`src/rtl/uart_pkg.sv`:
```
// Shared definitions for the UART transmit path: byte width, arbiter state
// encoding and default timing parameters.
package uart_pkg;

  localparam int UART_BYTE_W        = 8;
  localparam int GRANT_W            = 3;
  localparam int TRIG_CYCLES_DEF    = 4;
  localparam int TIMEOUT_CYCLES_DEF = 65535;

  typedef enum logic [1:0] {
    IDLE      = 2'd0,
    LAUNCH    = 2'd1,
    WAIT_BUSY = 2'd2,
    WAIT_DONE = 2'd3
  } arb_state_e;

endpackage

```
`src/rtl/rr_pick.sv`:
```
// Combinational round-robin selector: first valid requester at or after
// last_grant+1, searching upward with wrap. Reusable by other arbiters.
module rr_pick
  import uart_pkg::*;
#(
  parameter int N = 2
) (
  input  logic [N-1:0]       req_valid,
  input  logic [GRANT_W-1:0] last_grant,
  output logic [N-1:0]       grant_oh,
  output logic [GRANT_W-1:0] grant_idx,
  output logic               grant_any
);

  localparam int PW = GRANT_W + 1;

  logic [2*N-1:0] dbl;
  logic [N-1:0]   rot;
  logic [PW-1:0]  base;
  logic [PW-1:0]  off;
  logic [PW-1:0]  pos;

  // Rotate the request vector so bit 0 is the highest-priority requester,
  // pick the lowest set bit, then map the offset back to an absolute index.
  always_comb begin
    // NOTE: every variable gets a default before any branch, so no path can
    // leave one unassigned and infer a latch.
    dbl       = {req_valid, req_valid};
    base      = {1'b0, last_grant} + PW'(1);
    rot       = '0;
    off       = '0;
    pos       = '0;
    grant_any = 1'b0;
    grant_oh  = '0;
    if (base >= PW'(N)) begin
      base = '0;
    end
    rot = N'(dbl >> base);
    for (int i = N - 1; i >= 0; i--) begin
      if (rot[i]) begin
        grant_any = 1'b1;
        off       = PW'(i);
      end
    end
    pos = base + off;
    if (pos >= PW'(N)) begin
      pos = pos - PW'(N);
    end
    for (int j = 0; j < N; j++) begin
      grant_oh[j] = grant_any && (pos == PW'(j));
    end
  end

  assign grant_idx = pos[GRANT_W-1:0];

endmodule

```
`src/rtl/uart_tx_arbiter.sv`:
```
// Round-robin sharing of one UART transmitter between NREQ byte sources.
// Define UART_TX_ARB_TIMEOUT_EN to enable the busy-wait watchdog.
module uart_tx_arbiter
  import uart_pkg::*;
#(
  parameter int NREQ           = 2,
  parameter int TRIG_CYCLES    = TRIG_CYCLES_DEF,
  parameter int TIMEOUT_CYCLES = TIMEOUT_CYCLES_DEF
) (
  input  logic                        clk,
  input  logic                        rst_n,
  input  logic [NREQ-1:0]             req_valid,
  input  logic [UART_BYTE_W*NREQ-1:0] req_data,
  output logic [NREQ-1:0]             req_ready,
  output logic [UART_BYTE_W-1:0]      tx_data,
  output logic                        tx_int,
  input  logic                        tx_busy,
  output logic [GRANT_W-1:0]          grant_id,
  output logic                        active,
  output logic                        err_timeout
);

  localparam int                  TRIG_W    = (TRIG_CYCLES > 1) ? $clog2(TRIG_CYCLES) : 1;
  localparam logic [TRIG_W-1:0]   TRIG_LOAD = TRIG_W'(TRIG_CYCLES - 1);
  localparam logic [GRANT_W-1:0]  LAST_RST  = GRANT_W'(NREQ - 1);

  if (NREQ < 2 || NREQ > 8 || TRIG_CYCLES < 1 ||
      TIMEOUT_CYCLES < 1 || TIMEOUT_CYCLES > 65535) begin : g_bad_cfg
    $error("uart_tx_arbiter: unsupported parameter set");
  end

  arb_state_e               state_q;
  logic [TRIG_W-1:0]        trig_cnt_q;
  logic [UART_BYTE_W-1:0]   tx_data_q;
  logic                     tx_int_q;
  logic [NREQ-1:0]          req_ready_q;
  logic [GRANT_W-1:0]       grant_id_q;
  logic [GRANT_W-1:0]       last_grant_q;
  logic                     active_q;

  logic [NREQ-1:0]          pick_oh;
  logic [GRANT_W-1:0]       pick_idx;
  logic                     pick_any;
  logic [UART_BYTE_W-1:0]   pick_byte;

  rr_pick #(
    .N (NREQ)
  ) u_pick (
    .req_valid  (req_valid),
    .last_grant (last_grant_q),
    .grant_oh   (pick_oh),
    .grant_idx  (pick_idx),
    .grant_any  (pick_any)
  );

  always_comb begin
    pick_byte = '0;
    for (int i = 0; i < NREQ; i++) begin
      if (pick_oh[i]) begin
        pick_byte = req_data[i*UART_BYTE_W +: UART_BYTE_W];
      end
    end
  end

`ifdef UART_TX_ARB_TIMEOUT_EN
  localparam logic [15:0] WD_LIMIT = 16'(TIMEOUT_CYCLES);

  logic [15:0] wd_q;
  logic        err_q;
  logic        wd_expired;

  assign wd_expired = (wd_q >= WD_LIMIT);
`endif

  always_ff @(posedge clk or negedge rst_n) begin
    if (!rst_n) begin
      // NOTE: the latched byte is reset as well, so a reset mid-frame clears
      // the bus value instead of leaving a stale byte visible.
      state_q      <= IDLE;
      trig_cnt_q   <= '0;
      tx_data_q    <= '0;
      tx_int_q     <= 1'b0;
      req_ready_q  <= '0;
      grant_id_q   <= '0;
      last_grant_q <= LAST_RST;
      active_q     <= 1'b0;
`ifdef UART_TX_ARB_TIMEOUT_EN
      wd_q         <= '0;
      err_q        <= 1'b0;
`endif
    end else begin
      // NOTE: non-blocking assignments throughout, so every decision below
      // sees the pre-edge register values regardless of statement order.
      req_ready_q <= '0;
`ifdef UART_TX_ARB_TIMEOUT_EN
      err_q       <= 1'b0;
`endif
      case (state_q)
        IDLE: begin
          if (pick_any) begin
            req_ready_q  <= pick_oh;
            tx_data_q    <= pick_byte;
            grant_id_q   <= pick_idx;
            last_grant_q <= pick_idx;
            tx_int_q     <= 1'b1;
            trig_cnt_q   <= TRIG_LOAD;
            active_q     <= 1'b1;
            state_q      <= LAUNCH;
          end
        end

        LAUNCH: begin
          if (trig_cnt_q == '0) begin
            tx_int_q <= 1'b0;
            state_q  <= WAIT_BUSY;
`ifdef UART_TX_ARB_TIMEOUT_EN
            wd_q     <= '0;
`endif
          end else begin
            trig_cnt_q <= trig_cnt_q - TRIG_W'(1);
          end
        end

        WAIT_BUSY: begin
          if (tx_busy) begin
            state_q <= WAIT_DONE;
`ifdef UART_TX_ARB_TIMEOUT_EN
            wd_q    <= '0;
          end else if (wd_expired) begin
            err_q    <= 1'b1;
            active_q <= 1'b0;
            state_q  <= IDLE;
          end else begin
            wd_q <= wd_q + 16'd1;
`endif
          end
        end

        WAIT_DONE: begin
          if (!tx_busy) begin
            active_q <= 1'b0;
            state_q  <= IDLE;
`ifdef UART_TX_ARB_TIMEOUT_EN
          end else if (wd_expired) begin
            err_q    <= 1'b1;
            active_q <= 1'b0;
            state_q  <= IDLE;
          end else begin
            wd_q <= wd_q + 16'd1;
`endif
          end
        end

        default: state_q <= IDLE;
      endcase
    end
  end

  assign req_ready = req_ready_q;
  assign tx_data   = tx_data_q;
  assign tx_int    = tx_int_q;
  assign grant_id  = grant_id_q;
  assign active    = active_q;

`ifdef UART_TX_ARB_TIMEOUT_EN
  assign err_timeout = err_q;
`else
  assign err_timeout = 1'b0;
`endif

endmodule

```
`config.mk`:
```
export PLATFORM = ihp-sg13g2
export DESIGN_NAME = uart_tx_arbiter
export DESIGN_NICKNAME = d
export VERILOG_FILES = /design/src/rtl/uart_pkg.sv /design/src/rtl/rr_pick.sv /design/src/rtl/uart_tx_arbiter.sv
export SDC_FILE = /design/constraint.sdc
export NUM_CORES = 1
export LEC_CHECK = 0
export ABC_AREA = 1
export BUFFER_PORTS_ARGS = -buffer_cell sg13g2_buf_2
export CELL_PAD_IN_SITES_DETAIL_PLACEMENT = 1
export CELL_PAD_IN_SITES_GLOBAL_PLACEMENT = 1
export CORE_UTILIZATION = 35
export DETAILED_ROUTE_END_ITERATION = 6
export GPL_TIMING_DRIVEN = 0
export PLACE_DENSITY = 0.79
export SYNTH_ARGS = -nofsm -noshare
export SYNTH_HDL_FRONTEND = slang
export SYNTH_SLANG_ARGS = --single-unit
```
`constraint.sdc`:
```
create_clock -name clk -period 0.8 [get_ports clk]
set_input_delay 0.2 -clock clk [delete_from_list [all_inputs] [get_ports clk]]
set_output_delay 0.2 -clock clk [all_outputs]
set_load 0.01 [all_outputs]
```
# ---- After elaboration in Yosys (flattened, before gate mapping)
# Cells that the tools add are included.
dict set report word_totals {
  inputBits 21
  reg_bits 22
  wordCells 59
}
dict set report op_classes {
  n_shift 1
  n_reduce_logical 12
  addsub 4
  n_lt_le_gt_ge 2
  n_mux 23
  n_eq_ne 9
}
# operator count
set ops {}
lappend ops {{$mux 2} 8}
lappend ops {{$mux 8} 2}
lappend ops {{$ne 2x2->1 const B} 5}
lappend ops {{$reduce_and 3->1} 3}
lappend ops {{$ge 4x2->1 const B} 2}
lappend ops {{$mux 4} 2}
lappend ops {{$pmux 2 s4} 1}
lappend ops {{$mux 1} 7}
lappend ops {{$add 3x1->4 const B} 1}
lappend ops {{$add 4x1->4} 1}
lappend ops {{$eq 2x2->1 const B} 2}
lappend ops {{$eq 4x1->1 const B} 1}
lappend ops {{$logic_not 2->1} 2}
lappend ops {{$logic_not 4->1} 1}
lappend ops {{$pmux 1 s2} 2}
lappend ops {{$pmux 2 s2} 1}
lappend ops {{$reduce_and 4->1} 1}
lappend ops {{$reduce_bool 2->1} 2}
lappend ops {{$shr 4x4->2} 1}
lappend ops {{$sub 4x2->4 const B} 1}
lappend ops {{$eq 2x1->1 const B} 1}
lappend ops {{$logic_and 1x1->1} 2}
lappend ops {{$reduce_and 2->1} 1}
lappend ops {{$sub 2x1->2 const B} 1}

# ---- Longest topological paths before layout
# Gate-level depths: netlist (run 1).
dict set report logic_depth {
  ltp_word 13
  mapped_depth 7
  mapped_depth_nobuf 6
}

# ---- By module
# A second synthesis (run 1) with hierarchy kept.
dict set report unflattened {
  cells_unflattened 110
  hier_area_um2 1763.3
}
# module cells_each area_per_inst_um2 instances seq_area_each_um2
set modules_own_cells {}
lappend modules_own_cells {uart_tx_arbiter 95 1641.7 1 979.8}
lappend modules_own_cells {rr_pick 15 121.6 1 0.0}

# ---- Worst setup path after synthesis (run 1)
# Ideal clock, no wire load.
dict set report synth_timing {
  kind {reg-to-reg}
  from {register state_q[1]}
  to {register tx_data_q[0], in the netlist tx_data[0]}
  slack_ns 0.097
  stages_incl_launch_ff 8
  arrival_ns 0.586
  t_required_ns 0.682
  setup_ns 0.118
  cell_sequence {dfrbpq_1 inv_4 nand2_2 nor2_2 inv_4 buf_16 nand2_2 nand2_2}
}
dict set report synth_between {
  elab_chain_cells 2
}
# item line
set synth_lines {}
lappend synth_lines {{from (decl)} uart_tx_arbiter.sv:32} ;# arb_state_e state_q;
lappend synth_lines {{from (signal assigned)} uart_tx_arbiter.sv:79} ;# state_q <= IDLE;
lappend synth_lines {{from (signal assigned)} uart_tx_arbiter.sv:108} ;# state_q <= LAUNCH;
lappend synth_lines {{from (signal assigned)} uart_tx_arbiter.sv:115} ;# state_q <= WAIT_BUSY;
lappend synth_lines {{$logic_not 2->1} uart_tx_arbiter.sv:98} ;# case (state_q)
lappend synth_lines {{$reduce_and 2->1 (no source line)} -}
lappend synth_lines {{to (signal assigned)} uart_tx_arbiter.sv:102} ;# tx_data_q <= pick_byte;
lappend synth_lines {{to (decl)} uart_tx_arbiter.sv:34} ;# logic [UART_BYTE_W-1:0] tx_data_q;
# No other way between the ends.
# A chain may end at the register's enable or synchronous reset.

# ---- Worst setup path after layout (run 1)
dict set report layout_timing {
  from {register state_q[1]}
  to {register tx_data_q[3], in the netlist tx_data[3]}
}
# The elaborated chain is that of the path after synthesis.

==> impl_metrics.py, run 1 <==
metrics = {
    "clock_network": {
        "cts_tree": "built",
        "cts.sinks": 18,
        "htree_levels": 2,
        "ctsHoldBuffers": 0,
        "cts_buffers": 5,
        "clk_latency_ns": 0.19,
        "clk_pin_slew_worst_paths_ns": 0.04,
        "root_buffer": "buf_4",
        "clk_path_buf_depth": 2,
    },
    "pwr": {
        "worst_ir_drop_vdd_uv": 9423,
        "leakage_nw": 151.5,
        "p_per_area_nw_per_um2": 1572,
    },
    "synthesis": {
        "synth_cell_types": 19,
        "synthMuxAreaShare_pct": 0,
        "synth-simple-area-share_pct": 35.29,
        "ys_top_cells_by_area": "dfrbpq_1 48%, nand2_2 16%, nand3_1 9.0%",
        "avgSynthCellArea_um2": 15.96,
        "yosys.area.top_type": "dfrbpq_1",
        "synth_comb_area_leader": "simple AND/OR/NAND/NOR gates",
        "synth_compound_area_share_pct": 3.787,
        "ys_ff_latch": 18,
        "synth-seq-area-share_pct": 48.46,
        "synth_area_um2": 1820,
        "yosysTopAreaCellShare_pct": 48.46,
        "synthCells": 114,
        "synth_xor_area_share_pct": 0,
        "yosysWarningCount": 1,
    },
    "timing": {
        "post-route-period-util_pct": 100.5,
        "setup_viol": 4,
        "worstMarginPinSlew_ns": 0.2370,
        "hold_viol": 0,
        "finalMaxSlewViolations": 0,
        "final.setup.tns_ns": -0.01088,
        "rsz0062_at_grt": "true",
        "skew_ns": 0.003688,
        "fmax_mhz": 1244,
        "hold_slack_ns": 0.2126,
        "max-slew-margin-rel_pct": 90.55,
        "layout_setup_ws_ns": -0.003957,
        "min_period_ns": 0.8040,
        "drv_fanout": 0,
    },
    "global_routing": {
        "grt_max_degree": 9,
        "grtUsageTotal_pct": 5.637,
        "grt_overflow": 0,
        "antenna_found_initial": 0,
        "grt_pass1_vias": 989,
        "grt_pass1_wl_um": 6674,
    },
    "setup_path": {
        "path_delay_family": "buffers and inverters",
        "critPathLaunchType": "register",
        "crit_chain": "inv_4 > nand2_2 > nor2_2 > buf_8 > buf_8 > buf_2 > nand2_2 > nand2_2",
        "worst-path-max-fanout": 3,
        "worstSetupPathType": "register to register",
        "required_ns": 0.87,
        "cp_common_cell": "nand2_2",
        "cp_slowest_cell": "dfrbpq_2",
        "end_kind": "register",
        "critPathArrivalTime_ns": 0.88,
        "critPathMaxStageDelay_ns": 0.20,
        "path_buf_inv": 4,
    },
    "route": {
        "routedWlPerCell_um": 24.20,
        "vias": 875,
        "drcViolationCount": 0,
        "antenna_left": 0,
        "dr.pass1.iters": 3,
        "viasPerCell": 5.117,
        "wl_um": 4139,
        "drt-initial-drc-count": 49,
    },
    "die": {
        "die_area_um2": 11470,
        "pin_count": 37,
        "die_x_um": 107.1,
        "start_util_pct": 37.40,
        "rows": 18,
        "tapCellCount": 0,
        "coreArea_um2": 4866,
        "die_y_um": 107.1,
    },
    "placed_design": {
        "place_ws_ns": -0.3392,
        "numPortBuffers": 33,
        "place_congestion": 0.5794,
        "place_area_um2": 2192,
        "dp_hpwl_um": 3240,
    },
    "finish": {
        "fin_nets": 192,
        "drive_gt1_share_pct": 51.46,
        "multi_input_area_um2": 729.4,
        "synthToLayoutAreaGrowth_pct": 32.60,
        "nFillCells": 356,
        "antennaDiodeCount": 0,
        "regArea_um2": 885.4,
        "stdcell_area_um2": 2413,
    },
    "status": {
        "outcome": "finished, violations left",
        "violations": "setup timing",
    },
    "min_path": {
        "hold_class": "input port to async pin",
    },
    "flow_run": {
        "maxCapViolations": 0,
    },
}
[cell families after synthesis]
logic type | Yosys count
AND/OR/NAND/NOR | 69
buffers and inverters | 19
flip-flops | 18
AO/OA/AOI/OAI | 7
other | 1
[cell usage after synthesis]
| master | count |
|---|---|
| a21oi_1 | 2 |
| inv_4 | 3 |
| nor2_1 | 3 |
| o21ai_1 | 3 |
| nand2_1 | 16 |
| nand2_2 | 26 |
| tielo | 1 |
| and2_1 | 1 |
| buf_1 | 3 |
| buf_8 | 3 |
| dfrbpq_1 | 18 |
| buf_16 | 1 |
| a21o_1 | 1 |
| a22oi_1 | 1 |
| inv_1 | 9 |
| nand3_1 | 18 |
| nor2_2 | 2 |
| nand2b_1 | 1 |
| nor3_1 | 2 |
[cell usage in the layout (no fill, tap or decap)]
| cell type | n |
|---|---|
| buf_2 | 35 |
| nand2_2 | 29 |
| nand3_1 | 18 |
| dfrbpq_1 | 16 |
| nand2_1 | 13 |
| inv_1 | 11 |
| buf_1 | 10 |
| buf_4 | 9 |
| buf_8 | 5 |
| nor2_2 | 4 |
| inv_4 | 3 |
| o21ai_1 | 3 |
| tielo | 3 |
| nor3_1 | 2 |
| a21oi_1 | 2 |
| dfrbpq_2 | 2 |
| and2_1 | 1 |
| nand2b_1 | 1 |
| a21o_1 | 1 |
| nor2_1 | 1 |
| a22oi_1 | 1 |
| buf_16 | 1 |
[power by group]
group / internal, mW / total (mW) / switching (mW)
registers: 1.76 / 1.90 / 0.144
clock network: 0.237 / 0.454 / 0.217
logic: 0.708 / 1.44 / 0.728
[final timing paths]
path / startpoint / end / slack (ns) / depth (start not counted)
min in group clk: tx_busy / active / 0.27 / 3
min reg2reg: tx_int / tx_int / 0.29 / 2
max reg2reg: state_q[1] / tx_data[3] / -0.004 / 8
min: rst_n / tx_data[3] / 0.21 / 1
max: state_q[1] / tx_data[3] / -0.004 / 8
max in group asynchronous: rst_n / grant_id[0] / 0.28 / 2
[layer usage]
metal,track usage [%],up-vias,wire length (um)
Metal1,-,479,-
Metal2,14.43,392,2242
Metal3,8.798,4,1877
Metal4,0,0,19
Metal5,0,-,0
[layout make-up]
class / instances / share of cell area (%)
sequential: 18 / 36.69
multi-input combinational: 76 / 30.23
timing repair buffer: 49 / 21.50
buffer: 6 / 3.835
inverter: 12 / 3.383
clock buffer: 5 / 3.008
tie: 3 / 0.9023
clock inverter: 2 / 0.4511
[flip-flops by register name, summed over array words and instances, names as in the netlist]
name,flops
state_q,2
last_grant_q,1
active,1
tx_int,1
req_ready,2
tx_data,8
trig_cnt_q,2
grant_id,1
[metrics by stage]
step | instances | power (mW) | utilization, %
2_1_floorplan | 116 | 2.703 | -
3_3_place_gp | 149 | 3.065 | 43.85
3_5_place_dp | 157 | 3.154 | 45.04
4_1_cts | 170 | 3.739 | 48.32
5_1_grt | 171 | 4.042 | 49.59
6_report | 171 | 3.794 | 49.59
[timing repair]
action	4_1_cts	5_1_grt
endpoints found under the setup margin	13	15
pin swaps	1	3
gates cloned	0	0
setup buffers	7	2
resized for setup	15	10
(Power assumes the default switching activity.)
==> inputs of run 2 (changes only) <==
--- a/config.mk
+++ b/config.mk
@@ -9,10 +9,12 @@
 export BUFFER_PORTS_ARGS = -buffer_cell sg13g2_buf_2
 export CELL_PAD_IN_SITES_DETAIL_PLACEMENT = 1
 export CELL_PAD_IN_SITES_GLOBAL_PLACEMENT = 1
+export CORE_MARGIN = 20
 export CORE_UTILIZATION = 35
 export DETAILED_ROUTE_END_ITERATION = 6
 export GPL_TIMING_DRIVEN = 0
 export PLACE_DENSITY = 0.79
+export SLEW_MARGIN = 20
 export SYNTH_ARGS = -nofsm -noshare
 export SYNTH_HDL_FRONTEND = slang
 export SYNTH_SLANG_ARGS = --single-unit
==> impl_metrics.py, run 2 (synthesized netlist as in run 1, its figures left out) <==
metrics = {
    "status": {
        "outcome": "finished clean",
    },
    "finish": {
        "largest_register_ff_count": 8,
        "final_cell_count_no_fill": 173,
        "layout_common_cells": "34 x buf_2, 27 x nand2_2, 18 x nand3_1",
        "final_util_pct": 50.30,
        "fin_nets": 194,
        "drive_gt1_share_pct": 49.13,
        "antennaDiodeCount": 0,
        "final_common_cell": "buf_2",
        "stdcell_area_um2": 2448,
        "synthToLayoutAreaGrowth_pct": 34.50,
    },
    "pwr": {
        "swShare_pct": 28.50,
        "seqPwrFrac_pct": 49.7,
        "power_frac_comb_pct": 38.6,
        "p_int_mw": 2.756,
        "p_clk_share_pct": 11.7,
        "p_per_area_nw_per_um2": 1575,
        "worst_ir_drop_vdd_uv": 8768,
        "leakage_nw": 151.5,
        "switching_power_mw": 1.099,
    },
    "die": {
        "die_x_um": 112.1,
        "pin_count": 37,
        "rows": 18,
        "die_y_um": 112.1,
        "tapCellCount": 0,
        "start_util_pct": 37.40,
        "die_area_um2": 12570,
        "coreArea_um2": 4866,
    },
    "route": {
        "vias": 893,
        "drcViolationCount": 0,
        "dr.pass1.iters": 4,
        "antenna_left": 0,
        "drt-initial-drc-count": 38,
        "viasPerCell": 5.162,
        "routedWlPerCell_um": 25.10,
        "wl_um": 4343,
    },
    "clock_network": {
        "root_buffer": "buf_4",
        "cts_tree": "built",
        "htree_levels": 2,
        "cts_buffers": 5,
        "clk_latency_ns": 0.19,
        "clk_pin_slew_worst_paths_ns": 0.04,
        "clk_path_buf_depth": 2,
        "cts.sinks": 18,
        "ctsHoldBuffers": 0,
    },
    "placed_design": {
        "dp_hpwl_um": 3357,
        "place_ws_ns": -0.3102,
        "place_area_um2": 2199,
        "numPortBuffers": 33,
        "place_congestion": 0.5559,
        "placed_cells": 158,
    },
    "setup_path": {
        "end_kind": "register",
        "required_ns": 0.86,
        "critPathArrivalTime_ns": 0.84,
        "worst-path-max-fanout": 5,
        "worstSetupPathType": "register to register",
        "critPathLaunchType": "register",
    },
    "timing": {
        "hold_viol": 0,
        "min_period_ns": 0.7793,
        "rsz0062_at_grt": "true",
        "finalMaxSlewViolations": 0,
        "setup_viol": 0,
        "skew_ns": 0.005635,
        "fmax_mhz": 1283,
        "layout_setup_ws_ns": 0.02074,
        "post-route-period-util_pct": 97.41,
        "worstMarginPinSlew_ns": 0.2528,
        "drv_fanout": 0,
        "max-slew-margin-rel_pct": 89.92,
        "hold_slack_ns": 0.2649,
    },
    "min_path": {
        "hold_class": "input port to register",
    },
    "global_routing": {
        "antenna_found_initial": 0,
        "grt_pass1_vias": 984,
        "grt_pass1_wl_um": 6465,
        "grt_max_degree": 9,
        "grtUsageTotal_pct": 4.951,
        "grt_overflow": 0,
    },
    "flow_run": {
        "maxCapViolations": 0,
    },
}
run 2: cell count changes in the layout (fill, tap and decap cells not counted), sizes merged:
cell / change
buf: +2
run 2: worst max-delay path: stages, from the launching register on:
cell and delay [ns]:
dfrbpq_2 0.20, buf_2 0.10, nor2_2 0.11, buf_1 0.11
nand3_1 0.10, o21ai_1 0.06
run 2: routing by layer:
| metal | GRT usage, % | vias to the layer above | wire length, um |
|---|---|---|---|
| Metal4 | 0 | 0 | 40 |
| Metal2 | 12.33 | 402 | 2316 |
| Metal1 | - | 485 | - |
| Metal5 | 0 | - | 0 |
| Metal3 | 8.024 | 6 | 1986 |
run 2: path summary, 6_finish.rpt:
| check | start | end | slack, ns | cells after the start |
|---|---|---|---|---|
| setup / recovery | state_q[1] | last_grant_q[0] | 0.02 | 5 |
| hold / removal | req_data[11] | tx_data[3] | 0.26 | 5 |
| setup reg to reg | state_q[1] | last_grant_q[0] | 0.02 | 5 |
| hold reg to reg | tx_data[3] | tx_data[3] | 0.30 | 2 |
| max in group asynchronous | rst_n | tx_data[0] | 0.18 | 3 |
| min in group asynchronous | rst_n | tx_data[4] | 0.30 | 2 |
run 2: power groups by stage:
stage	clock network (mW)	logic (mW)	registers (mW)
3_5_place_dp	0	1.24	1.93
4_1_cts	0.462	1.33	1.92
2_1_floorplan	0	0.750	1.95
3_3_place_gp	0	1.16	1.91
5_1_grt	0.498	1.64	1.94
6_report	0.451	1.49	1.91
run 2: final cells by class:
type	count	area, um2
fillers	349	2419
flip-flops and latches	18	887.2
multi-input cells	76	718.5
repair buffers	51	562.5
plain buffers	6	92.53
inverters	12	81.65
clock buffers	5	72.58
tie cells	3	21.77
clock inverters	2	10.89
run 2: what timing repair did:
action                                  4_1_cts  5_1_grt
hold endpoints to repair                      0        0
resized for setup                            15       10
gates cloned                                  0        0
pin swaps                                     1        8
setup buffers                                 3        6
endpoints found under the setup margin       12       13
run 2: stage by stage:
stage | setup TNS (ns) | total power, mW
floorplan | 0 | 2.703
global placement | -0.02093 | 3.066
detailed placement | -3.701 | 3.170
CTS | -0.001586 | 3.712
global route | -0.1135 | 4.081
finish | 0 | 3.855
==> inputs of run 3 (changes only) <==
--- a/config.mk
+++ b/config.mk
@@ -14,6 +14,7 @@
 export DETAILED_ROUTE_END_ITERATION = 6
 export GPL_TIMING_DRIVEN = 0
 export PLACE_DENSITY = 0.79
+export SETUP_SLACK_MARGIN = 0.2
 export SLEW_MARGIN = 20
 export SYNTH_ARGS = -nofsm -noshare
 export SYNTH_HDL_FRONTEND = slang
==> impl_metrics.py, run 3 (synthesized netlist as in run 1, its figures left out) <==
metrics = {
    "setup_path": {
        "crit_chain": "inv_4 > buf_1 > nor2_2 > nand2_2 > nand3_1 > nand2_1 > nand2_1",
        "critPathMaxStageDelay_ns": 0.20,
        "path_buf_inv": 2,
        "r2r_start": "state_q[0]",
        "path_delay_family": "simple AND/OR/NAND/NOR gates",
        "cp_common_cell": "nand2_1",
        "cp_slowest_cell": "dfrbpq_2",
        "worstSetupPathType": "register to register",
        "critPathLaunchType": "register",
        "startpoint": "state_q[0]",
        "ff2ff_setup_slack_ns": -0.03,
        "critPathArrivalTime_ns": 0.90,
        "worst-path-max-fanout": 4,
        "r2r_cells": 7,
        "required_ns": 0.87,
        "end_kind": "register",
        "reg2reg_to": "tx_int",
        "cp-endpoint": "tx_int",
        "cp.depth": 7,
    },
    "die": {
        "rows": 18,
        "coreArea_um2": 4866,
        "pin_count": 37,
        "die_x_um": 112.1,
        "tapCellCount": 0,
        "die_area_um2": 12570,
        "die_y_um": 112.1,
        "start_util_pct": 37.40,
    },
    "timing": {
        "layout_setup_ws_ns": -0.02686,
        "finalMaxSlewViolations": 0,
        "hold_viol": 0,
        "min_period_ns": 0.8269,
        "worstMarginPinSlew_ns": 0.2538,
        "fmax_mhz": 1209,
        "post-route-period-util_pct": 103.4,
        "max-slew-margin-rel_pct": 89.88,
        "rsz0062_at_grt": "true",
        "skew_ns": 0.002197,
        "setup_viol": 1,
        "drv_fanout": 0,
    },
    "global_routing": {
        "antenna_found_initial": 0,
        "grt_pass1_wl_um": 7322,
        "grt_overflow": 0,
        "grtUsageTotal_pct": 5.702,
        "grt_max_degree": 9,
        "grt_pass1_vias": 1036,
    },
    "pwr": {
        "p_int_mw": 3.085,
        "swShare_pct": 29.27,
        "switching_power_mw": 1.276,
        "leakage_nw": 138.5,
        "p_per_area_nw_per_um2": 1610,
        "seqPwrFrac_pct": 44.7,
        "worst_ir_drop_vdd_uv": 20680,
        "power_frac_comb_pct": 44.6,
        "p_clk_share_pct": 10.7,
    },
    "placed_design": {
        "place_congestion": 0.5691,
        "numPortBuffers": 33,
        "placed_cells": 157,
        "dp_hpwl_um": 3419,
    },
    "route": {
        "vias": 941,
        "drt-initial-drc-count": 39,
        "dr.pass1.iters": 4,
        "viasPerCell": 5.114,
        "routedWlPerCell_um": 26.65,
        "wl_um": 4904,
        "antenna_left": 0,
        "drcViolationCount": 0,
    },
    "clock_network": {
        "cts_buffers": 5,
        "clk_pin_slew_worst_paths_ns": 0.04,
        "clk_latency_ns": 0.19,
        "clk_path_buf_depth": 2,
        "cts.sinks": 18,
        "ctsHoldBuffers": 0,
        "htree_levels": 2,
        "cts_tree": "built",
        "root_buffer": "buf_4",
    },
    "flow_run": {
        "maxCapViolations": 0,
    },
    "finish": {
        "drive_gt1_share_pct": 53.80,
        "antennaDiodeCount": 0,
        "synthToLayoutAreaGrowth_pct": 48.85,
        "layout_common_cells": "29 x nand2_2, 29 x buf_2, 21 x buf_1",
        "largest_register_ff_count": 8,
        "fin_nets": 205,
        "final_cell_count_no_fill": 184,
        "final_util_pct": 55.67,
    },
    "status": {
        "violations": "setup timing",
        "outcome": "finished, violations left",
    },
    "min_path": {
        "hold_class": "input port to async pin",
    },
}
==> run 3: worst min path at each step <==
stage | start | endpoint | slack [ns]
2_1_floorplan | trig_cnt_q[0] | trig_cnt_q[0] | 0.27
3_3_place_gp | tx_data[3] | tx_data[3] | 0.28
3_5_place_dp | tx_data[2] | tx_data[2] | 0.28
4_1_cts | rst_n | tx_data[7] | 0.21
5_1_grt | rst_n | tx_data[7] | 0.20
6_report | rst_n | tx_data[7] | 0.21
==> run 3: power by group through the flow <==
stage	clock [mW]	sequential, mW	combinational, mW
after floorplan	0	1.96	0.746
after global placement	0	1.92	1.16
after detailed placement	0	1.93	1.25
after CTS	0.472	1.92	1.79
after global routing	0.507	1.98	2.10
final	0.465	1.95	1.95
==> run 3: routing by layer <==
metal   up-vias  GRT usage (%)  wire (um)
Metal1      508              -          -
Metal4        0              0         59
Metal3        8          8.691       2066
Metal5        -              0          0
Metal2      425          14.95       2778
==> run 3: what timing repair did <==
action	in CTS	in global routing
gates cloned	0	0
resized for setup	31	8
pin swaps	7	3
endpoints found under the setup margin	31	31
setup buffers	16	4
==> run 3: cell type report <==
cell class / instances / area [um2]
Fill cell: 339 / 2157
Sequential cell: 18 / 898.1
Multi-Input combinational cell: 76 / 742.1
Timing Repair Buffer: 61 / 722.1
Buffer: 7 / 159.7
Inverter: 12 / 81.65
Clock buffer: 5 / 72.58
Tie cell: 3 / 21.77
Clock inverter: 2 / 10.89
==> run 3: metrics by stage <==
step	worst slack [ns]	setup TNS [ns]	hold slack (ns)	total power, mW	area (um2)
2_1_floorplan	0.1204	0	0.2692	2.708	1863
3_3_place_gp	-0.01658	-0.07330	0.2766	3.079	2163
3_5_place_dp	-0.3332	-3.659	0.2808	3.181	2221
4_1_cts	0.02672	0	0.2068	4.182	2638
5_1_grt	-0.06243	-0.3197	0.2041	4.594	2709
6_report	-0.02686	-0.02686	0.2077	4.361	2709
